===== config.mk =====
export PLATFORM = ihp-sg13g2
export DESIGN_NAME = fetch_unit
export DESIGN_NICKNAME = d
export VERILOG_FILES = /design/src/rtl/fetch_unit.sv
export SDC_FILE = /design/constraint.sdc
export NUM_CORES = 1
export LEC_CHECK = 0
export BUFFER_PORTS_ARGS = -buffer_cell sg13g2_buf_2
export CAP_MARGIN = 20
export CORE_ASPECT_RATIO = 0.7
export CORE_MARGIN = 24
export CORE_UTILIZATION = 32
export CTS_CLUSTER_SIZE = 8
export DETAILED_ROUTE_END_ITERATION = 16
export PLACE_DENSITY = 0.53
export REMOVE_ABC_BUFFERS = 1
export SLEW_MARGIN = 5
export SYNTH_ARGS = -nofsm -noshare
export SYNTH_HDL_FRONTEND = slang
export SYNTH_SLANG_ARGS = --single-unit

===== constraint.sdc =====
create_clock -name clk -period 1.6 [get_ports clk]
set_input_delay 0 -clock clk [delete_from_list [all_inputs] [get_ports clk]]
set_output_delay 0 -clock clk [all_outputs]
set_load 0.02 [all_outputs]

===== src/rtl/fetch_unit.sv =====
// fetch_unit: PC holder and one-entry instruction slot feeding decode over valid/ready
module fetch_unit #(
    parameter int AW       = 4,
    parameter int DW       = 8,
    parameter int PROG_LEN = 12
) (
    input  logic          clk,
    input  logic          rst,
    input  logic          i_start,
    output logic [AW-1:0] o_rom_addr,
    input  logic [DW-1:0] i_rom_instr,
    output logic          o_out_valid,
    input  logic          i_out_ready,
    output logic [DW-1:0] o_out_instr,
    output logic [AW-1:0] o_out_pc,
    input  logic          i_jmp_en,
    input  logic [AW-1:0] i_jmp_addr,
    output logic          o_busy,
    output logic          o_done,
    output logic [7:0]    o_fetch_cnt
);
    typedef enum logic [1:0] {IDLE, RUN, DONE} state_t;
    localparam logic [AW-1:0] LAST = AW'(PROG_LEN - 1);
    state_t        r_state;
    logic [AW-1:0] r_pc;
    logic          r_valid;
    logic [DW-1:0] r_instr;
    logic [AW-1:0] r_out_pc;
    logic [7:0]    r_cnt;
    logic          w_start;
    logic          w_jmp;
    logic          w_fetch;
    logic          w_jmp_in_prog;
    // start and jump qualification; start outranks a same-cycle jump
    always_comb begin
        w_start       = i_start && r_state != RUN;
        w_jmp         = i_jmp_en && r_state != IDLE;
        w_fetch       = r_state == RUN && (!r_valid || i_out_ready) && !i_jmp_en;
        w_jmp_in_prog = 32'(i_jmp_addr) < PROG_LEN;
    end
    // control state, PC, slot and fetch counter
    always_ff @(posedge clk) begin
        if (rst) begin
            r_state  <= IDLE;
            r_pc     <= '0;
            r_valid  <= 1'b0;
            r_instr  <= '0;
            r_out_pc <= '0;
            r_cnt    <= '0;
        end else if (w_start) begin
            r_state <= RUN;
            r_pc    <= '0;
            r_valid <= 1'b0;
            r_cnt   <= '0;
        end else if (w_jmp) begin
            r_pc    <= i_jmp_addr;
            r_valid <= 1'b0;
            r_state <= w_jmp_in_prog ? RUN : DONE;
        end else if (w_fetch) begin
            r_instr  <= i_rom_instr;
            r_out_pc <= r_pc;
            r_valid  <= 1'b1;
            r_cnt    <= r_cnt != 8'hFF ? r_cnt + 8'd1 : r_cnt;
            r_pc     <= r_pc == LAST ? r_pc : r_pc + 1'b1;
            r_state  <= r_pc == LAST ? DONE : RUN;
        end else if (r_valid && i_out_ready) begin
            r_valid <= 1'b0;
        end
    end
    assign o_rom_addr  = r_pc;
    assign o_out_valid = r_valid;
    assign o_out_instr = r_instr;
    assign o_out_pc    = r_out_pc;
    assign o_fetch_cnt = r_cnt;
    assign o_done      = r_state == DONE && !r_valid;
    assign o_busy      = r_state != IDLE && !o_done;
endmodule

==> results of run 1 <==
cell type report:
type,count,area share (%)
flip-flops and latches,27,39.81
multi-input cells,109,31.62
repair buffers,62,19.50
tie cells,27,5.898
clock buffers,5,2.185
inverters,5,0.8192
clock inverters,1,0.1638
per-stage QoR:
step,power [mW],std cells,worst slack (ns),utilization (%)
finish,1.328,236,0.1478,46.88
floorplan,1.012,168,0.4464,-
global route,1.381,236,0.01872,46.88
CTS,1.342,236,0.09882,46.85
detailed placement,1.063,217,0.3168,42.75
global placement,1.062,217,0.3085,42.75
power by group through the flow:
stage                     registers [mW]  logic, mW  clock network (mW)
after floorplan                    0.967     0.0452                   0
after detailed placement           0.959      0.104                   0
after global routing               0.946      0.136               0.298
after CTS                          0.945      0.123               0.274
final                              0.946      0.122               0.259
after global placement             0.959      0.103                   0
sequential cells by signal (all words and copies together) (netlist names):
signal and count:
o_out_valid 1, o_out_instr 8, o_rom_addr 4, o_out_pc 4
o_fetch_cnt 8, r_state 2
synthesized netlist by cell type:
master and count:
or3_1 1, nand2b_2 1, buf_1 5, a21oi_1 19, nor2b_1 2, nand2b_1 3, nor4_1 1, xnor2_1 1
and2_1 5, nand4_1 2, nor3_2 1, xor2_1 4, dfrbpq_1 27, nor4_2 1, nor2_1 11, and4_1 3
tiehi 1, a21o_1 3, mux2_1 3, o21ai_1 6, nor3_1 7, nand2_1 28, a221oi_1 3, inv_1 5
nand3_1 4
placed cells by master, fill, tap and decap left out, types with 5 or more instances in the layout:
cell / synthesis / routed
a21oi_1: 19 / 19
and2_1: 5 / 5
buf_1: 5 / 5
buf_2: 0 / 44
buf_4: 0 / 5
dfrbpq_1: 27 / 27
dlygate4sd3_1: 0 / 13
inv_1: 5 / 6
nand2_1: 28 / 28
nor2_1: 11 / 11
nor3_1: 7 / 7
o21ai_1: 6 / 6
tiehi: 1 / 27
path summary, 6_finish.rpt:
path | depth (start not counted) | endpoint | slack, ns | start
max reg2reg | 7 | o_out_instr[4]$_SDFFE_PP0P_ | 0.15 | r_state[1]$_SDFFE_PP0P_
min reg2reg | 2 | o_out_instr[5]$_SDFFE_PP0P_ | 0.30 | o_out_instr[5]$_SDFFE_PP0P_
min | 3 | o_rom_addr[0]$_SDFFE_PP0P_ | 0.02 | i_jmp_addr[0]
max | 7 | o_out_instr[4]$_SDFFE_PP0P_ | 0.15 | r_state[1]$_SDFFE_PP0P_
per-layer routing:
| metal | wire [um] | GRT usage, % | part of all wire [%] |
|---|---|---|---|
| Metal2 | 2944 | 10.55 | 54 |
| Metal3 | 2394 | 6.725 | 44 |
| Metal4 | 57 | 0 | 1.1 |
| Metal5 | 21 | 0 | 0.39 |
cell families after synthesis:
family,count (synthesis),synth area share [%]
compound gates,31,12.62
xor+xnor,5,2.970
buf+inv,10,2.598
flops,27,54.12
mux,3,2.227
other cells,1,0.2970
simple gates,70,25.17
what timing repair did:
action | in CTS | in global routing
endpoints found under the hold margin | 13 | 0
hold buffers | 13 | 0
endpoints found under the setup margin | 0 | 1
gates resized for setup | 0 | 1
worst register-to-register path: stages, from the launching register on:
cell and delay [ns]:
dfrbpq_1 0.23, nand2b_2 0.18, nor3_2 0.12, buf_1 0.16
buf_2 0.15, nand2_1 0.06, a21oi_1 0.06, dlygate4sd3_1 0.38
==> impl_metrics.prom, run 1 <==
# TYPE chip_impl_metric gauge
chip_impl_info{name="outcome",value="finished clean"} 1
chip_impl_metric{name="via_count",unit=""} 1217
chip_impl_metric{name="final_nets",unit=""} 254
chip_impl_metric{name="drv_fanout",unit=""} 0
chip_impl_metric{name="finalSetupTns",unit="ns"} 0
chip_impl_metric{name="route.final.wire_length",unit="um"} 5416
chip_impl_info{name="grt_setup_unrepaired",value="no"} 1
chip_impl_metric{name="drtIter0Drc",unit=""} 91
chip_impl_metric{name="antenna_cells",unit=""} 0
chip_impl_metric{name="postSynthCellCount",unit=""} 147
chip_impl_metric{name="crit_required",unit="ns"} 1.68
chip_impl_metric{name="cpPeakStageDelay",unit="ns"} 0.38
chip_impl_info{name="clockRootBuffer",value="buf_4"} 1
chip_impl_metric{name="post_drt_wl_per_cell",unit="um"} 22.95
chip_impl_info{name="synth_top_cells_by_area",value="dfrbpq_1 (54%), nand2_1 (8.3%), a21oi_1 (7.1%), nor2_1 (3.3%), nor3_1 (2.6%)"} 1
chip_impl_metric{name="fraction_of_the_yosys_area_taken_by_sequential_cells",unit="%"} 54.12
chip_impl_metric{name="place_congestion",unit=""} 0.5086
chip_impl_metric{name="post-cts-setup-buffer-count",unit=""} 0
chip_impl_metric{name="initial_utilization",unit="%"} 34.49
chip_impl_info{name="critPathKind",value="flop to flop"} 1
chip_impl_info{name="synth_top_area_cell",value="dfrbpq_1"} 1
chip_impl_metric{name="ir_drop",unit="mV"} 2.212
chip_impl_metric{name="number_of_buffers_inserted_during_clock_tree_synthesis",unit=""} 5
chip_impl_metric{name="grt_max_degree",unit=""} 9
chip_impl_metric{name="worst-slew-pin-transition",unit="ns"} 0.2912
chip_impl_metric{name="netSwitchingPower",unit="mW"} 0.2195
chip_impl_metric{name="power_density",unit="nW/um2"} 399.7
chip_impl_metric{name="ios",unit=""} 44
chip_impl_metric{name="synth_warnings",unit=""} 1
chip_impl_metric{name="register_area",unit="um2"} 1323
chip_impl_metric{name="final_period_minus_worst_setup_slack",unit="ns"} 1.452
chip_impl_info{name="critical-path-slowest-cell",value="dlygate4sd3_1"} 1
chip_impl_metric{name="die_area",unit="um2"} 18470
chip_impl_metric{name="path_clk_slew",unit="ns"} 0.05
chip_impl_metric{name="p_leak",unit="nW"} 251.5
chip_impl_metric{name="num_tap_cells",unit=""} 0
chip_impl_metric{name="post_synth.cell_area_avg",unit="um2"} 16.63
chip_impl_metric{name="clock_tree.buffer_depth",unit=""} 2
chip_impl_metric{name="layout-drive-gt1-share",unit="%"} 22.03
chip_impl_metric{name="worst_hold_slack",unit="ns"} 0.01672
chip_impl_metric{name="multiInputGateArea",unit="um2"} 1051
chip_impl_info{name="tritoncts",value="built"} 1
chip_impl_metric{name="synth.lib_cells_used.distinct",unit=""} 25
chip_impl_metric{name="ys_seq_elements",unit=""} 27
chip_impl_metric{name="clkLatencyLatePin",unit="ns"} 0.19
chip_impl_metric{name="switching_share_of_power",unit="%"} 16.53
chip_impl_metric{name="globalRouteOverflowTotal",unit=""} 0
chip_impl_metric{name="combPwrFrac",unit="%"} 9.2
chip_impl_metric{name="place.detailed.hpwl",unit="um"} 4293
chip_impl_metric{name="core-area",unit="um2"} 7087
chip_impl_info{name="startpoint_type",value="flop"} 1
chip_impl_metric{name="timing.final.setup_violations",unit=""} 0
chip_impl_metric{name="fmax",unit="GHz"} 0.6886
chip_impl_metric{name="drt-vias-per-instance",unit=""} 5.157
chip_impl_metric{name="slew_headroom",unit="%"} 88.39
chip_impl_metric{name="drtPass1Iterations",unit=""} 5
chip_impl_metric{name="internal_power",unit="mW"} 1.108
chip_impl_metric{name="power.sequential.fraction",unit="%"} 71.2
chip_impl_metric{name="crit_buf_inv",unit=""} 3
chip_impl_metric{name="fp.dieH",unit="um"} 121.1
chip_impl_metric{name="skew",unit="ns"} 0.002508
chip_impl_metric{name="grt_util_all_layers",unit="%"} 4.187
chip_impl_metric{name="drc",unit=""} 0
chip_impl_metric{name="antenna_violating_nets_post_route",unit=""} 0
chip_impl_info{name="timing.hold.worst.class",value="input pin to flop"} 1
chip_impl_metric{name="syn_to_final_growth",unit="%"} 35.93
chip_impl_metric{name="final_area",unit="um2"} 3322
chip_impl_metric{name="clock_power_share",unit="%"} 19.5
chip_impl_metric{name="timing.critical_path.arrival",unit="ns"} 1.53
chip_impl_info{name="worst_setup_path_end_kind",value="flop"} 1
chip_impl_metric{name="layout_worst_path_cycle_share",unit="%"} 90.77
chip_impl_metric{name="first_pass_grt_wire_length",unit="um"} 8539
chip_impl_metric{name="first_global_vias",unit=""} 1301
chip_impl_metric{name="io_buffers",unit=""} 43
chip_impl_metric{name="initial_antenna_violation_count",unit=""} 0
chip_impl_metric{name="max_cap_violations",unit=""} 0
chip_impl_metric{name="cts_num_sinks",unit=""} 27
chip_impl_metric{name="finalHoldViolations",unit=""} 0
chip_impl_metric{name="placement_rows",unit=""} 18
chip_impl_info{name="critical-path-top-delay-family",value="buffers and inverters"} 1
chip_impl_metric{name="die_width",unit="um"} 152.5
chip_impl_metric{name="h-tree-depth",unit=""} 2
chip_impl_info{name="crit_path_cells",value="nand2b_2, nor3_2, buf_1, buf_2, nand2_1, a21oi_1, dlygate4sd3_1"} 1
chip_impl_metric{name="layout.filler_cells",unit=""} 427
chip_impl_metric{name="place_area",unit="um2"} 3030
chip_impl_metric{name="crit_path_max_fanout",unit=""} 7
chip_impl_metric{name="synth_largest_type_area_fraction",unit="%"} 54.12
chip_impl_metric{name="finalMaxSlewViolations",unit=""} 0
chip_impl_metric{name="post_synth_instance_area",unit="um2"} 2444
No activity file was read; power rests on OpenSTA's default activity.
==> inputs of run 2 (changes only) <==
PLACE_DENSITY = not set   (was 0.53)
PLACE_DENSITY_LB_ADDON = 0.1   (was not set)
==> run 2 against run 1 <==
Compared with the run above:
- fmax is 13% higher
- core utilization is 0.92 points lower
- sequential power hardly changed
- combinational power is 4% lower
- hold slack worse by 0.0027 ns
- design area is 2.0% lower
- via count is 0.66% higher
- wire length is 3.0% lower
- setup slack better by 0.17 ns
- clock power is 2% lower
- sequential cell count stayed put
- largest power group unchanged
==> impl_metrics.prom, run 2 (synthesis gave the netlist of run 1 again) <==
# TYPE chip_impl_metric gauge
chip_impl_metric{name="final_period_minus_worst_setup_slack",unit="ns"} 1.284
chip_impl_info{name="r2r-start",value="r_state[1]$_SDFFE_PP0P_"} 1
chip_impl_metric{name="finalHoldViolations",unit=""} 0
chip_impl_metric{name="rrSetupSlack",unit="ns"} 0.32
chip_impl_metric{name="layout_worst_path_cycle_share",unit="%"} 80.26
chip_impl_metric{name="die_area",unit="um2"} 18470
chip_impl_metric{name="path_clk_slew",unit="ns"} 0.05
chip_impl_info{name="launch_point_of_the_worst_hold_path",value="i_start"} 1
chip_impl_metric{name="timing.critical_path.arrival",unit="ns"} 1.35
chip_impl_info{name="startpoint_type",value="flop"} 1
chip_impl_metric{name="h-tree-depth",unit=""} 2
chip_impl_info{name="clockRootBuffer",value="buf_4"} 1
chip_impl_metric{name="initial_antenna_violation_count",unit=""} 0
chip_impl_metric{name="clock_tree.buffer_depth",unit=""} 2
chip_impl_info{name="tritoncts",value="built"} 1
chip_impl_metric{name="number_of_buffers_inserted_during_clock_tree_synthesis",unit=""} 5
chip_impl_metric{name="finalMaxSlewViolations",unit=""} 0
chip_impl_metric{name="core-area",unit="um2"} 7087
chip_impl_metric{name="final_area",unit="um2"} 3257
chip_impl_metric{name="power_density",unit="nW/um2"} 404.6
chip_impl_metric{name="ir_drop",unit="mV"} 3.593
chip_impl_metric{name="drtIter0Drc",unit=""} 74
chip_impl_info{name="whs_endpoint",value="r_state[0]$_SDFFE_PP0P_"} 1
chip_impl_metric{name="drv_fanout",unit=""} 0
chip_impl_metric{name="drc",unit=""} 0
chip_impl_metric{name="fp.dieH",unit="um"} 121.1
chip_impl_info{name="r2r-end",value="o_out_instr[6]$_SDFFE_PP0P_"} 1
chip_impl_metric{name="first_global_vias",unit=""} 1233
chip_impl_metric{name="hold_path_depth",unit=""} 3
chip_impl_metric{name="globalRouteOverflowTotal",unit=""} 0
chip_impl_metric{name="finalSetupTns",unit="ns"} 0
chip_impl_info{name="critPathKind",value="flop to flop"} 1
chip_impl_metric{name="layout-drive-gt1-share",unit="%"} 22.08
chip_impl_info{name="mostFrequentLayoutCells",value="buf_2 (43), nand2_1 (28), dfrbpq_1 (27), tiehi (27), a21oi_1 (19)"} 1
chip_impl_metric{name="grt_max_degree",unit=""} 9
chip_impl_metric{name="crit_required",unit="ns"} 1.66
chip_impl_info{name="timing.hold.worst.class",value="input pin to flop"} 1
chip_impl_metric{name="antenna_violating_nets_post_route",unit=""} 0
chip_impl_metric{name="drtPass1Iterations",unit=""} 4
chip_impl_metric{name="ios",unit=""} 44
chip_impl_metric{name="clkLatencyLatePin",unit="ns"} 0.19
chip_impl_metric{name="via_count",unit=""} 1225
chip_impl_metric{name="max_cap_violations",unit=""} 0
chip_impl_info{name="worst_setup_path_end_kind",value="flop"} 1
chip_impl_metric{name="syn_to_final_growth",unit="%"} 33.26
chip_impl_metric{name="crit_path_max_fanout",unit=""} 8
chip_impl_metric{name="route.final.wire_length",unit="um"} 5252
chip_impl_info{name="grt_setup_unrepaired",value="no"} 1
chip_impl_metric{name="worst-slew-pin-transition",unit="ns"} 0.2638
chip_impl_metric{name="post_cts_resized",unit=""} 0
chip_impl_metric{name="post_drt_wl_per_cell",unit="um"} 22.74
chip_impl_metric{name="ff2ff_path_depth",unit=""} 6
chip_impl_metric{name="dp_cell_count",unit=""} 215
chip_impl_metric{name="place_congestion",unit=""} 0.5312
chip_impl_metric{name="p_leak",unit="nW"} 251.1
chip_impl_metric{name="first_pass_grt_wire_length",unit="um"} 7948
chip_impl_metric{name="num_tap_cells",unit=""} 0
chip_impl_info{name="most_common_cell_after_layout_fill_and_taps_aside",value="buf_2"} 1
chip_impl_metric{name="fmax",unit="GHz"} 0.7787
chip_impl_metric{name="final_nets",unit=""} 249
chip_impl_metric{name="slew_headroom",unit="%"} 89.48
chip_impl_metric{name="place_area",unit="um2"} 3016
chip_impl_metric{name="io_buffers",unit=""} 43
chip_impl_metric{name="cts_num_sinks",unit=""} 27
chip_impl_info{name="outcome",value="finished clean"} 1
chip_impl_metric{name="timing.final.setup_violations",unit=""} 0
chip_impl_metric{name="grt_util_all_layers",unit="%"} 3.900
chip_impl_metric{name="die_width",unit="um"} 152.5
chip_impl_metric{name="antenna_cells",unit=""} 0
chip_impl_metric{name="place.detailed.hpwl",unit="um"} 4269
chip_impl_metric{name="skew",unit="ns"} 0.004902
chip_impl_metric{name="placement_rows",unit=""} 18
chip_impl_metric{name="drt-vias-per-instance",unit=""} 5.303
chip_impl_metric{name="initial_utilization",unit="%"} 34.49
chip_impl_metric{name="final-instance-count-excl-fill",unit=""} 231
==> run 2: cell type report <==
class / count / area [um2]
Sequential cell: 27 / 1323
Clock buffer: 5 / 72.58
Tie cell: 27 / 196.0
Fill cell: 443 / 3830
Multi-Input combinational cell: 109 / 1051
Timing Repair Buffer: 57 / 582.4
Clock inverter: 1 / 5.443
Inverter: 5 / 27.22
==> run 2: repair_timing <==
item                       in CTS  in global routing
hold endpoints to repair       13                  0
hold buffers                   10                  0
setup buffers                   0                  0
setup endpoints to repair       0                  0
==> run 2: metal layers <==
layer   up-vias  part of all wire [%]  wire length, um  track usage, %
Metal1      668                     -                -               -
Metal2      531                    49             2583           8.968
Metal3       26                    50             2614           6.893
Metal4        0                   1.0               54               0
Metal5        -                     0                0               0
==> run 2: worst max-delay path by stage <==
| stage | start | end | slack (ns) | cells past startpoint |
|---|---|---|---|---|
| 4_1_cts | r_state[1]$_SDFFE_PP0P_ | o_out_instr[6]$_SDFFE_PP0P_ | 0.30 | 6 |
| 2_1_floorplan | r_state[1]$_SDFFE_PP0P_ | o_fetch_cnt[2]$_SDFFE_PP0P_ | 0.45 | 5 |
| 5_1_grt | r_state[1]$_SDFFE_PP0P_ | o_out_instr[6]$_SDFFE_PP0P_ | 0.15 | 6 |
| 6_report | r_state[1]$_SDFFE_PP0P_ | o_out_instr[6]$_SDFFE_PP0P_ | 0.32 | 6 |
| 3_5_place_dp | r_state[1]$_SDFFE_PP0P_ | o_out_instr[6]$_SDFFE_PP0P_ | 0.32 | 6 |
| 3_3_place_gp | r_state[1]$_SDFFE_PP0P_ | o_fetch_cnt[6]$_SDFFE_PP0P_ | 0.35 | 5 |
==> run 2: power by group <==
group,switching (mW),total [mW],internal (mW)
Clock,0.136,0.254,0.117
Combinational,0.0656,0.117,0.0518
Sequential,0.0117,0.946,0.935
==> run 2: through the flow <==
stage                     hold slack [ns]  power [mW]  util [%]  setup WS, ns
after floorplan                   0.05272       1.012         -        0.4464
after global placement             0.1724       1.060     42.55        0.3531
after detailed placement           0.1782       1.062     42.55        0.3169
after CTS                        0.005297       1.336     45.95        0.2964
after global routing              0.01835       1.367     45.95        0.1549
final                             0.01406       1.318     45.95        0.3158
==> run 2: critical path, stage by stage (launching register included) <==
cell	delay, ns
dfrbpq_1	0.22
nand2b_2	0.19
nor3_2	0.24
buf_1	0.16
buf_1	0.17
nand2_1	0.09
a21oi_1	0.08
==> inputs of run 3 (changes only) <==
ABC_AREA = 1   (was not set)
clock period = 1.1 ns   (was 1.6 ns; I/O delays follow)
==> run 3 against run 2 <==
Compared with the run above:
- sequential power up 49%
- global-route usage is 0.069 points higher
- combinational power is 130% higher
- design area increased by 4.5%
- first-iteration DRC count is 15% lower
- setup slack worse by 0.22 ns
- final cell count up 17%
- critical path type unchanged
==> impl_metrics.prom, run 3 <==
# TYPE chip_impl_metric gauge
chip_impl_metric{name="hold_path_depth",unit=""} 3
chip_impl_metric{name="syn_to_final_growth",unit="%"} 37.97
chip_impl_metric{name="drt-vias-per-instance",unit=""} 4.860
chip_impl_metric{name="layout-drive-gt1-share",unit="%"} 24.35
chip_impl_metric{name="post_synth_instance_area",unit="um2"} 2466
chip_impl_metric{name="drtIter0Drc",unit=""} 63
chip_impl_metric{name="finalMaxSlewViolations",unit=""} 0
chip_impl_metric{name="fraction_of_the_yosys_area_taken_by_sequential_cells",unit="%"} 53.64
chip_impl_metric{name="utilization",unit="%"} 47.78
chip_impl_metric{name="crit_required",unit="ns"} 1.18
chip_impl_metric{name="grt_util_all_layers",unit="%"} 3.970
chip_impl_metric{name="fp.dieH",unit="um"} 121.4
chip_impl_metric{name="grt_max_degree",unit=""} 9
chip_impl_metric{name="ff2ff_path_depth",unit=""} 9
chip_impl_metric{name="post_synth_and_or_nand_nor_area_fraction",unit="%"} 18.10
chip_impl_metric{name="power_density",unit="nW/um2"} 605.5
chip_impl_metric{name="dp_cell_count",unit=""} 252
chip_impl_metric{name="antenna_cells",unit=""} 0
chip_impl_metric{name="skew",unit="ns"} 0.004739
chip_impl_metric{name="drtPass1Iterations",unit=""} 4
chip_impl_metric{name="h-tree-depth",unit=""} 2
chip_impl_metric{name="timing.critical_path.arrival",unit="ns"} 1.09
chip_impl_metric{name="worst-path-stages",unit=""} 9
chip_impl_metric{name="slew_headroom",unit="%"} 93.84
chip_impl_info{name="worst_setup_path_end_kind",value="flop"} 1
chip_impl_metric{name="place_congestion",unit=""} 0.5357
chip_impl_metric{name="cts_num_sinks",unit=""} 27
chip_impl_metric{name="globalRouteOverflowTotal",unit=""} 0
chip_impl_metric{name="num_tap_cells",unit=""} 0
chip_impl_info{name="grt_setup_unrepaired",value="yes"} 1
chip_impl_metric{name="netSwitchingPower",unit="mW"} 0.3887
chip_impl_metric{name="internal_power",unit="mW"} 1.671
chip_impl_metric{name="finalHoldViolations",unit=""} 0
chip_impl_metric{name="place.detailed.hpwl",unit="um"} 4388
chip_impl_info{name="startpoint_type",value="flop"} 1
chip_impl_metric{name="crit_buf_inv",unit=""} 4
chip_impl_info{name="critical-path-slowest-cell",value="dfrbpq_2"} 1
chip_impl_metric{name="drc",unit=""} 0
chip_impl_info{name="critical-path-top-delay-family",value="buffers and inverters"} 1
chip_impl_metric{name="die_width",unit="um"} 152.9
chip_impl_metric{name="synth_warnings",unit=""} 1
chip_impl_metric{name="layout_worst_path_cycle_share",unit="%"} 91.74
chip_impl_info{name="cp_common_cell",value="buf_2"} 1
chip_impl_metric{name="final-instance-count-excl-fill",unit=""} 271
chip_impl_metric{name="final_period_minus_worst_setup_slack",unit="ns"} 1.009
chip_impl_info{name="critPathKind",value="flop to flop"} 1
chip_impl_metric{name="synth_xor_area_share",unit="%"} 2.943
chip_impl_metric{name="pre_cts_ws",unit="ns"} 0.03567
chip_impl_metric{name="via_count",unit=""} 1317
chip_impl_info{name="synth_comb_area_leader",value="simple AND/OR/NAND/NOR gates"} 1
chip_impl_info{name="post-synth-top-count-cell",value="a21oi_1"} 1
chip_impl_metric{name="p_leak",unit="nW"} 242.0
chip_impl_metric{name="postSynthCellCount",unit=""} 165
chip_impl_metric{name="io_buffers",unit=""} 43
chip_impl_metric{name="final_nets",unit=""} 289
chip_impl_metric{name="max_cap_violations",unit=""} 0
chip_impl_metric{name="clock_power_share",unit="%"} 18.4
chip_impl_metric{name="synth.lib_cells_used.distinct",unit=""} 19
chip_impl_metric{name="fmax",unit="GHz"} 0.9910
chip_impl_metric{name="ys_seq_elements",unit=""} 27
chip_impl_metric{name="ios",unit=""} 44
chip_impl_metric{name="combPwrFrac",unit="%"} 13.1
chip_impl_info{name="dominantRegCellSynth",value="dfrbpq_1"} 1
chip_impl_info{name="clockRootBuffer",value="buf_4"} 1
chip_impl_info{name="outcome",value="finished clean"} 1
chip_impl_metric{name="power.sequential.fraction",unit="%"} 68.5
chip_impl_metric{name="drv_fanout",unit=""} 0
chip_impl_metric{name="core-area",unit="um2"} 7120
chip_impl_metric{name="switching_share_of_power",unit="%"} 18.87
chip_impl_metric{name="die_area",unit="um2"} 18570
chip_impl_metric{name="first_global_vias",unit=""} 1328
chip_impl_metric{name="synth_largest_type_area_fraction",unit="%"} 53.64
chip_impl_metric{name="post_drt_wl_per_cell",unit="um"} 19.89
chip_impl_metric{name="multiplexer_share_of_the_synthesized_area",unit="%"} 0
chip_impl_metric{name="cpPeakStageDelay",unit="ns"} 0.20
chip_impl_info{name="synthTopCellsByCount",value="a21oi_1 (28), dfrbpq_1 (27), inv_1 (22), nand2_1 (20), o21ai_1 (18)"} 1
chip_impl_info{name="synth_top_area_cell",value="dfrbpq_1"} 1
chip_impl_metric{name="clkLatencyLatePin",unit="ns"} 0.20
chip_impl_metric{name="placement_rows",unit=""} 18
chip_impl_info{name="timing.hold.worst.class",value="input pin to flop"} 1
chip_impl_info{name="most_common_cell_after_layout_fill_and_taps_aside",value="buf_2"} 1
chip_impl_metric{name="worst-slew-pin-transition",unit="ns"} 0.1544
chip_impl_metric{name="post_synth.cell_area_avg",unit="um2"} 14.94
chip_impl_info{name="synth_top_cells_by_area",value="dfrbpq_1 (54%), a21oi_1 (10%), o21ai_1 (6.6%), nand2_1 (5.9%), nand3_1 (5.5%)"} 1
chip_impl_metric{name="number_of_buffers_inserted_during_clock_tree_synthesis",unit=""} 5
chip_impl_metric{name="first_pass_grt_wire_length",unit="um"} 8042
chip_impl_info{name="tritoncts",value="built"} 1
chip_impl_info{name="crit_path_cells",value="inv_2, nand2_2, nor2_1, nand2_1, buf_2, buf_1, buf_2, o21ai_1, a21oi_1"} 1
chip_impl_metric{name="path_clk_slew",unit="ns"} 0.05
chip_impl_metric{name="route.final.wire_length",unit="um"} 5391
chip_impl_metric{name="antenna_violating_nets_post_route",unit=""} 0
chip_impl_metric{name="crit_path_max_fanout",unit=""} 8
chip_impl_metric{name="initial_antenna_violation_count",unit=""} 0
chip_impl_metric{name="worst_slack",unit="ns"} 0.09091
chip_impl_metric{name="initial_utilization",unit="%"} 34.63
chip_impl_metric{name="timing.final.setup_violations",unit=""} 0
chip_impl_metric{name="ir_drop",unit="mV"} 4.397
chip_impl_metric{name="synth-compound-area-share",unit="%"} 17.80
chip_impl_info{name="mostFrequentLayoutCells",value="buf_2 (50), a21oi_1 (28), tiehi (27)"} 1
chip_impl_metric{name="clock_tree.buffer_depth",unit=""} 2
-- run 3: power by group through the flow --
stage	clock (mW)	combinational, mW	sequential, mW
4_1_cts	0.399	0.258	1.41
5_1_grt	0.441	0.305	1.41
3_3_place_gp	0	0.257	1.43
6_report	0.378	0.270	1.41
2_1_floorplan	0	0.107	1.46
3_5_place_dp	0	0.255	1.43
-- run 3: final timing paths --
| kind | startpoint | to | slack, ns |
|---|---|---|---|
| setup / recovery | r_state[1]$_SDFFE_PP0P_ | o_out_pc[0]$_SDFFE_PP0P_ | 0.09 |
| hold / removal | i_start | r_state[0]$_SDFFE_PP0P_ | 0.01 |
| setup reg to reg | r_state[1]$_SDFFE_PP0P_ | o_out_pc[0]$_SDFFE_PP0P_ | 0.09 |
| hold reg to reg | o_out_instr[3]$_SDFFE_PP0P_ | o_out_instr[3]$_SDFFE_PP0P_ | 0.29 |
-- run 3: routing by layer --
metal	wire [um]	vias to the layer above	track usage, %
Metal3	2823	2	7.454
Metal1	-	749	-
Metal2	2561	566	8.528
Metal5	0	-	0
Metal4	5	0	0
-- run 3: cells by family (layout without fill, tap and decap cells) --
logic type	after synthesis	in the layout
xor gates and xnor gates	5	5
buffers and inverters	30	110
DFF	27	27
other	1	27
and+or+nand+nor	54	54
AOI/OAI and AO/OA	48	48
-- run 3: per-stage QoR --
| step | total power, mW | TNS (ns) | cell area, um2 | hold slack [ns] |
|---|---|---|---|---|
| finish | 2.060 | 0 | 3402 | 0.01347 |
| global route | 2.160 | -0.1279 | 3402 | 0.002042 |
| CTS | 2.068 | 0 | 3275 | 0.001547 |
| detailed placement | 1.685 | 0 | 3181 | 0.1319 |
| global placement | 1.687 | 0 | 3181 | 0.1275 |
| floorplan | 1.567 | -3.128 | 2625 | 0.05272 |
-- run 3: area by class of cell --
type	count	area (um2)
tie	27	196.0
clock inverter	1	5.443
timing repair buffer	78	684.0
fill	458	3718
inverter	26	150.6
multi-input combinational	107	968.9
clock buffer	5	72.58
sequential	27	1325
-- run 3: what timing repair did --
item | in CTS | in global routing
resized for setup | 0 | 8
hold endpoints to repair | 1 | 2
setup buffers | 0 | 10
hold buffers | 1 | 2
setup endpoints to repair | 0 | 18
-- run 3: worst register-to-register path: stages, from the launching register on --
cell and delay, ns:
dfrbpq_2 0.20, inv_2 0.04, nand2_2 0.04, nor2_1 0.06, nand2_1 0.08, buf_2 0.13
buf_1 0.12, buf_2 0.11, o21ai_1 0.08, a21oi_1 0.04
